`src/rtl/s_pg_rca_seq_pkg.sv`:
```
// Shared types and constants for the chunked signed add/subtract sequencer.
// The optional overflow flag in the top is built only when S_PG_RCA_SEQ_OVF_EN is defined.
package s_pg_rca_seq_pkg;

  localparam int DEF_CHUNK_W    = 24;
  localparam int DEF_NUM_CHUNKS = 4;

  typedef enum logic [1:0] {
    S_IDLE = 2'd0,
    S_RUN  = 2'd1,
    S_DONE = 2'd2
  } state_e;

  // The chunk index register is never narrower than one bit, even for NUM_CHUNKS=1.
  function automatic int idx_w(input int num_chunks);
    return (num_chunks <= 1) ? 1 : $clog2(num_chunks);
  endfunction

endpackage

```
`src/rtl/s_pg_rca_multiword_seq_pg_rca_chunk.sv`:
```
// CHUNK_W-bit unsigned ripple-carry adder slice.
// Each bit uses propagate/generate cells, and the carries are merged with and/or logic.
module pg_rca_chunk #(
  parameter int CHUNK_W = 24
) (
  input  logic [CHUNK_W-1:0] a_i,
  input  logic [CHUNK_W-1:0] b_i,
  input  logic               cin_i,
  output logic [CHUNK_W-1:0] s_o,
  output logic               cout_o
);

  logic [CHUNK_W-1:0] p;
  logic [CHUNK_W-1:0] g;
  logic [CHUNK_W:0]   c;

  assign c[0] = cin_i;

  for (genvar i = 0; i < CHUNK_W; i++) begin : g_bit
    assign p[i]   = a_i[i] ^ b_i[i];
    assign g[i]   = a_i[i] & b_i[i];
    assign c[i+1] = g[i] | (p[i] & c[i]);
    assign s_o[i] = p[i] ^ c[i];
  end

  assign cout_o = c[CHUNK_W];

endmodule

```
`src/rtl/s_pg_rca_multiword_seq.sv`:
```
// Wide signed add/subtract that reuses one CHUNK_W slice, working LSB chunk first.
// Define S_PG_RCA_SEQ_OVF_EN to add the registered ovf output.
module s_pg_rca_multiword_seq
  import s_pg_rca_seq_pkg::*;
#(
  parameter int CHUNK_W    = DEF_CHUNK_W,
  parameter int NUM_CHUNKS = DEF_NUM_CHUNKS
) (
  input  logic                            clk,
  input  logic                            rst_n,
  input  logic                            in_valid,
  output logic                            in_ready,
  input  logic [CHUNK_W*NUM_CHUNKS-1:0]   a,
  input  logic [CHUNK_W*NUM_CHUNKS-1:0]   b,
  input  logic                            sub,
  output logic                            out_valid,
  input  logic                            out_ready,
  output logic [CHUNK_W*NUM_CHUNKS:0]     sum,
`ifdef S_PG_RCA_SEQ_OVF_EN
  output logic                            ovf,
`endif
  output logic                            busy,
  output logic [1:0]                      dbg_state_o
);

  // Handshake: a transfer happens on a rising edge when valid and ready are both high.
  // in_ready and out_valid come only from registered state.
  localparam int W  = CHUNK_W * NUM_CHUNKS;
  localparam int IW = idx_w(NUM_CHUNKS);

  localparam logic [1:0] ST_IDLE = S_IDLE;
  localparam logic [1:0] ST_RUN  = S_RUN;
  localparam logic [1:0] ST_DONE = S_DONE;

  localparam logic [IW-1:0] LAST_IDX = IW'(NUM_CHUNKS - 1);

  logic [1:0]         state_q, state_d;
  logic [W-1:0]       a_q;
  logic [W-1:0]       bm_q;
  logic [W:0]         sum_q;
  logic               carry_q;
  logic [IW-1:0]      idx_q;
  logic [CHUNK_W-1:0] a_ch, b_ch, s_ch;
  logic               cout;
  logic               last_chunk;
  logic               ext_bit;

  assign a_ch       = a_q[idx_q*CHUNK_W +: CHUNK_W];
  assign b_ch       = bm_q[idx_q*CHUNK_W +: CHUNK_W];
  assign last_chunk = (idx_q == LAST_IDX);
  assign ext_bit    = a_q[W-1] ^ bm_q[W-1] ^ cout;

  pg_rca_chunk #(.CHUNK_W(CHUNK_W)) u_chunk (
    .a_i    (a_ch),
    .b_i    (b_ch),
    .cin_i  (carry_q),
    .s_o    (s_ch),
    .cout_o (cout)
  );

  always_comb begin
    state_d = state_q;
    case (state_q)
      ST_IDLE: if (in_valid)   state_d = ST_RUN;
      ST_RUN:  if (last_chunk) state_d = ST_DONE;
      ST_DONE: if (out_ready)  state_d = ST_IDLE;
      default:                 state_d = ST_IDLE;
    endcase
  end

  always_ff @(posedge clk or negedge rst_n) begin
    if (!rst_n) begin
      state_q <= ST_IDLE;
      a_q     <= '0;
      bm_q    <= '0;
      sum_q   <= '0;
      carry_q <= 1'b0;
      idx_q   <= '0;
    end else begin
      state_q <= state_d;
      if (state_q == ST_IDLE && in_valid) begin
        // Subtraction is a + ~b + 1: invert B here and seed the carry with sub.
        a_q     <= a;
        bm_q    <= b ^ {W{sub}};
        carry_q <= sub;
        idx_q   <= '0;
      end else if (state_q == ST_RUN) begin
        sum_q[idx_q*CHUNK_W +: CHUNK_W] <= s_ch;
        carry_q                         <= cout;
        if (last_chunk) begin
          sum_q[W] <= ext_bit;
          idx_q    <= '0;
        end else begin
          idx_q <= idx_q + 1'b1;
        end
      end
    end
  end

`ifdef S_PG_RCA_SEQ_OVF_EN
  logic ovf_q;

  always_ff @(posedge clk or negedge rst_n) begin
    if (!rst_n) begin
      ovf_q <= 1'b0;
    end else if (state_q == ST_RUN && last_chunk) begin
      ovf_q <= ext_bit ^ s_ch[CHUNK_W-1];
    end
  end

  assign ovf = ovf_q;
`endif

  assign in_ready    = (state_q == ST_IDLE);
  assign out_valid   = (state_q == ST_DONE);
  assign busy        = (state_q == ST_RUN) || (state_q == ST_DONE);
  assign sum         = sum_q;
  assign dbg_state_o = state_q;

endmodule

```
`config.mk`:
```
export PLATFORM = asap7
export DESIGN_NAME = s_pg_rca_multiword_seq
export DESIGN_NICKNAME = d
export VERILOG_FILES = /design/src/rtl/s_pg_rca_seq_pkg.sv /design/src/rtl/s_pg_rca_multiword_seq_pg_rca_chunk.sv /design/src/rtl/s_pg_rca_multiword_seq.sv
export SDC_FILE = /design/constraint.sdc
export NUM_CORES = 1
export LEC_CHECK = 0
export ABC_AREA = 1
export BUFFER_PORTS_ARGS = -buffer_cell BUFx2_ASAP7_75t_R
export CORE_ASPECT_RATIO = 2
export CORE_MARGIN = 2
export CORE_UTILIZATION = 49
export CORNER = BC
export DETAILED_ROUTE_END_ITERATION = 7
export MAX_ROUTING_LAYER = M5
export PLACE_DENSITY = 0.72
export SYNTH_ARGS = -nofsm -noshare
export SYNTH_HDL_FRONTEND = slang
export SYNTH_SLANG_ARGS = --single-unit
```
`constraint.sdc`:
```
# times in ps, capacitances in fF
create_clock -name clk -period 1260 [get_ports clk]
set_input_delay 126 -clock clk [delete_from_list [all_inputs] [get_ports clk]]
set_output_delay 126 -clock clk [all_outputs]
set_load 2 [all_outputs]
```
==> results of run 1 <==
-- Yosys cell counts (all sizes together) --
cell,instances
AOI21,1
NAND2,151
INV,315
TIEHI,1
DFFASRHQN,294
OAI21,99
OAI22,3
FA,24
NAND3,1
NOR2,202
XNOR2,1
OR2,1
AO21,195
OA21,1
BUF,95
AND3,1
XOR2,96
AOI22,91
AND2,3
AO22,2
-- layout make-up --
cell class / instances / area, um2 / area share
Sequential cell: 294 / 111.5 / 0.4149
Multi-Input combinational cell: 872 / 95.31 / 0.3548
Timing Repair Buffer: 311 / 23.05 / 0.08581
Inverter: 315 / 13.81 / 0.05140
Tie cell: 294 / 12.86 / 0.04787
Tap cell: 224 / 6.532 / 0.02431
Clock buffer: 21 / 5.555 / 0.02068
Clock inverter: 1 / 0.07290 / 0.0002714
-- layer usage --
metal	vias up	part of all wire
M5	0	0.048
M2	8083	0.40
M7	-	0
M6	0	0
M1	5523	-
M4	122	0.12
M3	892	0.43
-- metrics by stage --
step | total power [mW] | setup slack (ps) | hold WS, ps | util | instances
floorplan | 1.792 | 360.9 | 42.69 | - | 1870
global placement | 1.969 | 236.9 | 47.29 | 0.5711 | 2310
detailed placement | 1.985 | 226.1 | 47.60 | 0.5711 | 2310
CTS | 2.224 | 225.3 | 47.74 | 0.5834 | 2332
global route | 2.304 | 182.4 | 48.41 | 0.5834 | 2332
finish | 2.214 | 243.1 | 47.17 | 0.5834 | 2332
-- cells by family (layout without fill, tap and decap cells) --
kind of cell	Yosys count	in the layout	share of synthesized area
AND/OR/NAND/NOR	359	359	0.1376
flip-flops	294	294	0.4861
XOR/XNOR	97	97	0.06785
other	1	294	0.0001908
AO/OA/AOI/OAI	392	392	0.1866
adder cells (fa/ha/maj)	24	24	0.02137
buffers and inverters	410	648	0.1003
-- registers in the layout (all words and copies together), names as in the netlist --
name and count:
dbg_state_o 2, sum 97, bm_q 96, idx_q 2
carry_q 1, a_q 96
-- worst max-delay path: cells and delay by family, from the launching register on --
family | cells | cell delay [ps]
compound gates | 2 | 48
fa+ha+maj | 23 | 467
buf+inv | 24 | 346
flops | 1 | 63
simple gates | 2 | 66
-- power groups by stage --
stage               combinational (mW)  sequential (mW)  clock (mW)
floorplan                         1.09            0.699           0
global placement                  1.26            0.714           0
detailed placement                1.27            0.716           0
CTS                               1.27            0.708       0.242
global route                      1.34            0.716       0.251
finish                            1.27            0.707       0.239
-- final timing paths --
kind | depth (start not counted) | to | from | slack, ps
max | 51 | sum[23] | idx_q[1] | 243
min in group asynchronous | 1 | bm_q[78] | rst_n | 68
min | 1 | carry_q | carry_q | 47
max reg2reg | 51 | sum[23] | idx_q[1] | 243
min reg2reg | 1 | carry_q | carry_q | 47
max in group asynchronous | 3 | sum[92] | rst_n | 924
==> summary.txt, run 1 <==
Placed design
  • GP Congestion: 0.5943
  • Post-DP HPWL: ~3700 um
  • Post-DP Area: roughly 260 um2
  • Buffers on Ports: slightly below 300

Synth
  • Top cell type's share of synthesized area: 0.4861
  • Syn Std Cell Area: 229.3 um2
  • Mapped Cells: 1577
  • Synth cell types: 27
  • Area leader, netlist: DFFASRHQNx1
  • Post-Syn Area per Cell: roughly 0.15 um2
  • Seq/Total Area, Yosys: 0.4861
  • Yosys reg bits: just under 300
  • Ys Warns: 1
  • Leading post-synthesis cells by cell area: DFFASRHQNx1, NOR2x1, AO21x1, XOR2x2, INVx1

Finish
  • Most common cell after layout, fill and taps aside: INVx1
  • Highest-count cells in the layout ignoring fill and taps: INVx1, BUFx2, DFFASRHQNx1, TIEHIx1, NOR2x1
  • Share of cells above drive strength 1: 0.2111
  • # diodes: 0
  • # fillers: between 2000 and 2500
  • Final #Nets: between 2000 and 2500
  • P&R area growth vs syn: 17.17%
  • Design area: between 200 and 300 um2

Routing
  • M4 routed WL: 572 um
  • First-pass DRT Iterations: 4
  • DRT antenna net count: 0
  • DRT Wirelength: roughly 4900 um
  • Initial drt markers: roughly 420
  • M3 Wirelength: between 2000 and 2500 um
  • M2 wire length: just under 2000 um
  • Via density: 6.269
  • Detailed-route via count: roughly 15000
  • WL per Instance: between 2 and 2.5 um
  • DRC: 0

Timing
  • Worst-Margin Slew: approximately 270 ps
  • Minimum clock period: 1017 ps
  • Final setup vio count: 0
  • RSZ-0062 raised after global routing: false
  • Worst clock skew: roughly 9.5 ps
  • Fin crit share: 0.8070
  • Final Max Tran Viols: 0
  • Post-route setup TNS: 0 ps
  • Fin. Hold Viols: 0
  • Max_slew headroom: 0.1537
  • Max Freq: 0.9834 GHz

Global routing
  • M3 Use GR: 0.1543
  • Overflow after GRT: 0
  • GRT M4 Usage: 0.02687
  • First-pass GRT wire length: roughly 7500 um
  • GR M2 Demand/Resource: 0.2212
  • Tot GR Track Use: 0.1131
  • Vias in the first global route: between 10000 and 15000
  • GR peak layer: M2
  • Largest net degree at the start of global routing: between 100 and 150

Power and ir drop
  • Pwr Density: between 8000 and 9000 mW/mm2
  • Peak VDD IR: 3.244 mV
  • Power share of the sequential group: 0.319
  • Clock share of power: 0.108
  • Comb power frac: 0.573
  • NetSw: approximately 1.0 mW
  • P_int: ~1.2 mW
  • Switching share of power: 0.4630
  • Leak Pwr: about 120 nW

Critical path
  • Crit-path slowest cell: FAx1
  • CP required: between 1000 and 1500 ps
  • Data arrival, critical path: around 1100 ps
  • CP Class: flop to flop
  • Max stage delay on crit path: around 90 ps
  • Crit-path max FO: 26
  • Critical Path Sink Type: flop
  • CP Launch Type: flop

Die
  • Die span in x: around 19 um
  • Number of cell rows: 112
  • Initial Util: 0.4979
  • Core Area: roughly 460 um2
  • IO Pins: 299
  • Die outline area: 667.4 um2
  • Die Ht: approximately 35 um

Clock tree
  • TritonCTS Buffers: 14
  • Clk sink count: around 290
  • Post-CTS Setup Bufs: 0
  • Post-CTS sizing: 0
  • CTS tree: built
  • Clock transition at path regs: ~21 ps
  • H-tree Lvls: 1
  • Worst skew pair latency: roughly 68 ps
  • Hold-fix buffers at CTS: 0
  • Clock Tree Root: BUFx8
  • Max clock buf depth: 3

Status
  • Status: completed

Run
  • MaxCap Viol Count: 0

Worst hold path
  • Hold crit path type: flop to flop
Power figures use the tool's default switching activity.
==> run 2, diff against run 1 <==
- clock period: 1260 -> 1020 ps (I/O delays scaled with it)
==> run 2 against run 1 <==
Die area unchanged. Register-to-register slack worse by 190 ps. Design area up 0.30%. Fmax up 5.5%. Clock-buffer cell count down 1. Sequential share of layout area down 0.12 points. Clock power up 26%. Non-clock buffer count up 4. Worst setup slack worse by 190 ps. Highest routed layer unchanged.
==> summary.txt, run 2 (synthesis gave the netlist of run 1 again) <==
Placed design
  • Pre-CTS WS: 50.35 ps (-175.7 ps)
  • Post-DP Area: 263.5 um2 (+0.18%)
  • Buffers on Ports: 298 (unchanged)
  • GP Congestion: 0.6066 (+2.1%)
  • Post-DP HPWL: 3606 um (-2.3%)
  • Dpl cells: 2314 (+0.17%)

Global routing
  • Tot GR Track Use: 0.1112 (-0.001900)
  • Vias in the first global route: 13480 (-0.80%)
  • First-pass GRT wire length: 7374 um (-1.5%)
  • Overflow after GRT: 0 (unchanged)
  • Largest net degree at the start of global routing: 128 (+2.4%)

Die
  • Number of cell rows: 112 (unchanged)
  • Initial Util: 0.4979 (unchanged)
  • Core Area: 460.5 um2 (unchanged)
  • Die span in x: 19.30 um (unchanged)
  • Die outline area: 667.4 um2 (unchanged)
  • IO Pins: 299 (unchanged)
  • Die Ht: 34.59 um (unchanged)

Finish
  • Final Util: 0.5851 (+0.001741)
  • Fin cells: 2337 (+0.21%)
  • Share of cells above drive strength 1: 0.2130 (+0.001867)
  • Highest-count cells in the layout ignoring fill and taps: INVx1, BUFx2, DFFASRHQNx1, TIEHIx1, NOR2x1
  • Most common cell after layout, fill and taps aside: INVx1
  • Design area: 269.4 um2 (+0.30%)
  • P&R area growth vs syn: 17.52%
  • # diodes: 0 (unchanged)
  • Max reg flops: 97 (unchanged)
  • Final #Nets: 2328 (+0.22%)

Clock tree
  • Max clock buf depth: 3 (unchanged)
  • Post-CTS Setup Bufs: 0 (unchanged)
  • Clk sink count: 294 (unchanged)
  • Clock transition at path regs: 15 ps (-6 ps)
  • Post-CTS sizing: 0 (unchanged)
  • Hold-fix buffers at CTS: 0 (unchanged)
  • Clock Tree Root: BUFx8
  • H-tree Lvls: 1 (unchanged)
  • Worst skew pair latency: 68 ps (about the same)
  • CTS tree: built
  • TritonCTS Buffers: 15 (+1)

Critical path
  • Reg2Reg Setup Slack: 56 ps (-187 ps)
  • Crit-path slowest cell: FAx1
  • Cell family with most CP delay: adder cells
  • CP Class: flop to flop
  • Worst reg-to-reg path cell count: 51 (unchanged)
  • CP endpoint: sum[95]
  • Critical Path Source: idx_q[0]
  • Total number of cells along the worst setup path: 51 (unchanged)
  • Critical Path Sink Type: flop
  • Reg2reg start: idx_q[0]
  • CP required: 1070 ps (-239 ps)
  • CP bufs+invs: 24 (unchanged)
  • Data arrival, critical path: 1015 ps (-52 ps)
  • Crit-path max FO: 47 (+81%)
  • CP Launch Type: flop
  • RR Endpoint: sum[95]
  • Max stage delay on crit path: 85 ps (-3 ps)

Power and ir drop
  • Peak VDD IR: 3.874 mV (+19%)
  • Leak Pwr: 124.1 nW (+0.49%)
  • Tot Pwr: 2.746 mW (+24%)
  • Pwr Density: 10190 mW/mm2 (+24%)

Timing
  • Post-route setup TNS: 0 ps (unchanged)
  • RSZ-0062 raised after global routing: false
  • Fin. Hold Viols: 0 (unchanged)
  • Worst-Margin Slew: 265.9 ps (-4.919 ps)
  • Fin worst setup slack: 55.72 ps (-187.4 ps)
  • Max_slew headroom: 0.1690 (+0.01537)
  • Max Freq: 1.037 GHz (+5.5%)
  • Minimum clock period: 964.3 ps (-52.59 ps)
  • Final Max Tran Viols: 0 (unchanged)
  • Worst clock skew: 9.830 ps (+0.2803 ps)
  • Hold slack: 37.41 ps (-9.755 ps)
  • Fin crit share: 0.9454 (+0.1383)
  • Final setup vio count: 0 (unchanged)

Worst hold path
  • Hold crit path type: input port to asynchronous set/reset pin

Run
  • MaxCap Viol Count: 0 (unchanged)

Routing
  • DRT antenna net count: 0 (unchanged)
  • Initial drt markers: 419 (-0.71%)
  • Via density: 6.195 (-1.2%)
  • WL per Instance: 2.048 um (-2.5%)
  • DRC: 0 (unchanged)
  • DRT Wirelength: 4786 um (-2.3%)
  • Detailed-route via count: 14480 (-0.97%)
  • First-pass DRT Iterations: 4 (unchanged)

Status
  • Status: completed
## run 2: changes by cell type in the layout (fill, tap and decap cells not counted)
cell	before	now
INVx4	0	1
BUFx6f	3	5
BUFx12	4	3
INVx3	2	1
INVx8	0	1
BUFx3	11	13
CKINVDCx14	0	1
## run 2: worst min path at each step
stage / start / endpoint / slack, ps / depth (start not counted)
2_1_floorplan: carry_q / carry_q / 43 / 1
3_3_place_gp: carry_q / carry_q / 47 / 1
3_5_place_dp: carry_q / carry_q / 48 / 1
4_1_cts: a[31] / a_q[31] / 41 / 2
5_1_grt: rst_n / bm_q[8] / 40 / 1
6_report: rst_n / bm_q[78] / 37 / 1
## run 2: worst register-to-register path: cells and delay by family, from the launching register on
kind	cells	stage delay (ps)
fa+ha+maj	23	468
flops	1	59
compound gates	2	56
buf+inv	24	340
simple gates	2	26
## run 2: area by class of cell
type	count	area (um2)
Clock buffer	20	5.322
Clock inverter	3	0.6415
Fill cell	2506	191.1
Inverter	315	13.81
Multi-Input combinational cell	872	95.31
Sequential cell	294	111.5
Tap cell	224	6.532
Tie cell	294	12.86
Timing Repair Buffer	315	23.52
## run 2: per-layer routing
metal	GRT usage	share of wire	routed length, um	up-vias
M7	-	0	0	-
M5	0.02826	0.050	240	0
M1	-	-	-	5532
M6	-	0	0	0
M2	0.2121	0.39	1875	7963
M4	0.03528	0.13	634	125
M3	0.1494	0.43	2036	858
## run 2: where the power goes
part / switching, mW / internal [mW] / total [mW]
combinational: 0.991 / 0.584 / 1.58
sequential: 0.134 / 0.737 / 0.871
clock: 0.150 / 0.151 / 0.300
total: 1.27 / 1.47 / 2.75
==> run 3, diff against run 2 <==
- ABC_AREA: 1 -> unset
==> run 3 against run 2 <==
The flow now finishes with violations (slew limit). Register-to-register slack improved by 38 ps. Combinational power rose by 11%. Critical path depth did not move. Die area up 2.0%. Critical path type unchanged. Largest cell class unchanged. Largest power group unchanged. Highest routed layer unchanged.
==> summary.txt, run 3 <==
Status
  • Status: finished with violations
  • Failing checks: slew limit

Die
  • Initial Util: 0.4954 (-0.002462)
  • Die outline area: 680.6 um2 (+2.0%)
  • Die Ht: 34.95 um (+1.0%)
  • Core Area: 473.7 um2 (+2.9%)
  • IO Pins: 299 (unchanged)
  • Die span in x: 19.47 um (+0.93%)
  • Number of cell rows: 114 (+1.8%)

Synth
  • XOR/XNOR share of the synthesized area: 0.06766 (-0.0001972)
  • Ys Warns: 1 (unchanged)
  • Simple-gate area share of the yosys netlist: 0.1492 (+0.01168)
  • Main combinational cell family by area after synthesis: compound AO/OA/AOI/OAI gates
  • Post-synth ARST share: 1.000 (unchanged)
  • Synth cell types: 32 (+19%)
  • Post-synth top cells: DFFASRHQNx1, INVx1, AO21x1
  • Top cell type's share of synthesized area: 0.4749 (-0.01120)
  • Seq/Total Area, Yosys: 0.4749 (-0.01120)
  • Area leader, netlist: DFFASRHQNx1
  • Mapped Cells: 1633 (+3.6%)
  • Post-Syn Area per Cell: 0.1437 um2 (-1.2%)
  • Post-synthesis compound-gate area fraction: 0.1940 (+0.007378)
  • Leading post-synthesis cells by cell area: DFFASRHQNx1, AO21x1, OA21x2, NAND2x1, INVx1
  • Ys flop type: DFFASRHQNx1
  • Syn Std Cell Area: 234.7 um2 (+2.4%)
  • Yosys reg bits: 294 (unchanged)
  • Most common cell in the netlist: DFFASRHQNx1
  • Adder-Cell Fraction of Synth Area: 0.02087 (-0.0004925)

Clock tree
  • TritonCTS Buffers: 15 (unchanged)
  • Clock transition at path regs: 19 ps (+3 ps)
  • Clk sink count: 294 (unchanged)
  • Max clock buf depth: 3 (unchanged)
  • Hold-fix buffers at CTS: 0 (unchanged)
  • Worst skew pair latency: 68 ps (about the same)
  • H-tree Lvls: 1 (unchanged)
  • Post-CTS sizing: 0 (unchanged)
  • Clock Tree Root: BUFx8
  • CTS tree: built
  • Post-CTS Setup Bufs: 0 (unchanged)

Critical path
  • CP Class: flop to flop
  • Crit-path slowest cell: DFFASRHQNx1
  • Data arrival, critical path: 978 ps (-36 ps)
  • Reg2reg start: idx_q[1]
  • CP endpoint: sum[95]
  • Max stage delay on crit path: 89 ps (+4 ps)
  • Critical Path Source: idx_q[1]
  • CP required: 1072 ps (about the same)
  • Reg2Reg Setup Slack: 93 ps (+38 ps)
  • Worst reg-to-reg path cell count: 51 (unchanged)
  • Crit-path max FO: 20 (-57%)
  • Critical Path Sink Type: flop
  • CP Launch Type: flop
  • RR Endpoint: sum[95]

Routing
  • DRC: 0 (unchanged)
  • DRT antenna net count: 0 (unchanged)
  • Via density: 6.763 (+9.2%)
  • M2 wire length: 2114 um (+13%)
  • WL per Instance: 2.366 um (+16%)
  • First-pass DRT Iterations: 4 (unchanged)
  • M4 routed WL: 832 um (+31%)
  • DRT Wirelength: 5594 um (+17%)
  • Initial drt markers: 517 (+23%)
  • Detailed-route via count: 15990 (+10%)
  • M3 Wirelength: 2490 um (+22%)

Power and ir drop
  • P_int: 1.706 mW (+16%)
  • Pwr Density: 10820 mW/mm2 (+6.2%)
  • Peak VDD IR: 4.317 mV (+11%)
  • Power share of the sequential group: 0.309 (-0.008)
  • Clock share of power: 0.099 (-0.010)
  • Leak Pwr: 133.7 nW (+7.8%)
  • Switching share of power: 0.4222 (-0.04191)
  • Comb power frac: 0.593 (+0.019)
  • NetSw: 1.247 mW (-2.2%)
  • Tot Pwr: 2.953 mW (+7.5%)

Timing
  • RSZ-0062 raised after global routing: false
  • Hold slack: 29.31 ps (-8.102 ps)
  • Fin. Hold Viols: 0 (unchanged)
  • Post-route setup TNS: 0 ps (unchanged)
  • Fin crit share: 0.9086 (-0.03680)
  • Max_slew headroom: -0.07179 (-0.2408)
  • Worst clock skew: 8.821 ps (-1.009 ps)
  • Final Max Tran Viols: 26 (+26)
  • Minimum clock period: 926.7 ps (-37.53 ps)
  • Worst-Margin Slew: 343.0 ps (+77.06 ps)
  • Max Freq: 1.079 GHz (+4.0%)
  • Final setup vio count: 0 (unchanged)

Placed design
  • Buffers on Ports: 298 (unchanged)
  • GP Congestion: 0.6293 (+3.7%)
  • Post-DP HPWL: 4156 um (+15%)

Worst hold path
  • Hold crit path type: input port to asynchronous set/reset pin

Finish
  • P&R area growth vs syn: 16.26%
  • Highest-count cells in the layout ignoring fill and taps: BUFx2, DFFASRHQNx1, TIEHIx1, INVx1, AO21x1
  • Final #Nets: 2350 (+0.95%)
  • Most common cell after layout, fill and taps aside: BUFx2
  • # diodes: 0 (unchanged)
  • Max reg flops: 97 (unchanged)
  • Share of cells above drive strength 1: 0.3240 (+0.1110)

Global routing
  • First-pass GRT wire length: 8364 um (+13%)
  • Tot GR Track Use: 0.1243 (+0.01307)
  • Overflow after GRT: 0 (unchanged)
  • Largest net degree at the start of global routing: 123 (-3.9%)
  • Vias in the first global route: 14040 (+4.2%)

Run
  • MaxCap Viol Count: 0 (unchanged)
[run 3: power groups by stage]
stage	Clock, mW	Sequential, mW	Combinational [mW]
after global routing	0.305	0.921	1.83
after detailed placement	0	0.923	1.75
after global placement	0	0.921	1.73
after floorplan	0	0.900	1.49
after CTS	0.293	0.912	1.75
final	0.291	0.911	1.75
[run 3: final cells by class]
cell class / instances / area [um2]
well taps: 228 / 6.648
repair buffers: 316 / 23.97
clock inverters: 3 / 0.5249
tie cells: 294 / 12.86
inverters: 243 / 10.70
clock buffers: 21 / 5.220
multi-input cells: 965 / 101.5
fillers: 2492 / 200.9
flip-flops and latches: 294 / 111.5
[run 3: logic make-up (layout without fill, tap and decap cells)]
logic type               count (synthesis)  in the layout
other                                    1            294
XOR/XNOR                                99             99
AO/OA/AOI/OAI                          461            461
AND/OR/NAND/NOR                        381            381
buffers and inverters                  373            583
adder cells (fa/ha/maj)                 24             24
flip-flops                             294            294
[run 3: worst min-delay path by stage]
stage	startpoint	slack, ps	to
finish	rst_n	29	sum[90]
global route	rst_n	27	sum[92]
CTS	rst_n	35	sum[90]
detailed placement	sum[56]	39	sum[56]
global placement	sum[2]	39	sum[2]
floorplan	sum[1]	38	sum[1]
[run 3: routing by layer]
layer / track usage / vias to the layer above / part of all wire
M7: - / - / 0
M6: - / 0 / 0
M3: 0.1734 / 1112 / 0.45
M5: 0.02004 / 0 / 0.028
M2: 0.2336 / 8910 / 0.38
M1: - / 5879 / -
M4: 0.04501 / 86 / 0.15
[run 3: worst max-delay path, delay by kind of cell, from the launching register on]
family	cells	cell delay, ps
AOI/OAI and AO/OA	3	62
adders and majority gates	22	400
buffers and inverters	24	331
DFF	1	89
and+or+nand+nor	2	23
[run 3: metrics by stage]
stage	util	setup WS, ps	cells	cell area [um2]
final	0.5760	93.26	2364	272.8
after global routing	0.5760	46.33	2364	272.8
after CTS	0.5753	87.58	2363	272.5
after detailed placement	0.5632	93.65	2339	266.8
after global placement	0.5632	95.43	2339	266.8
after floorplan	-	147.0	1926	247.5
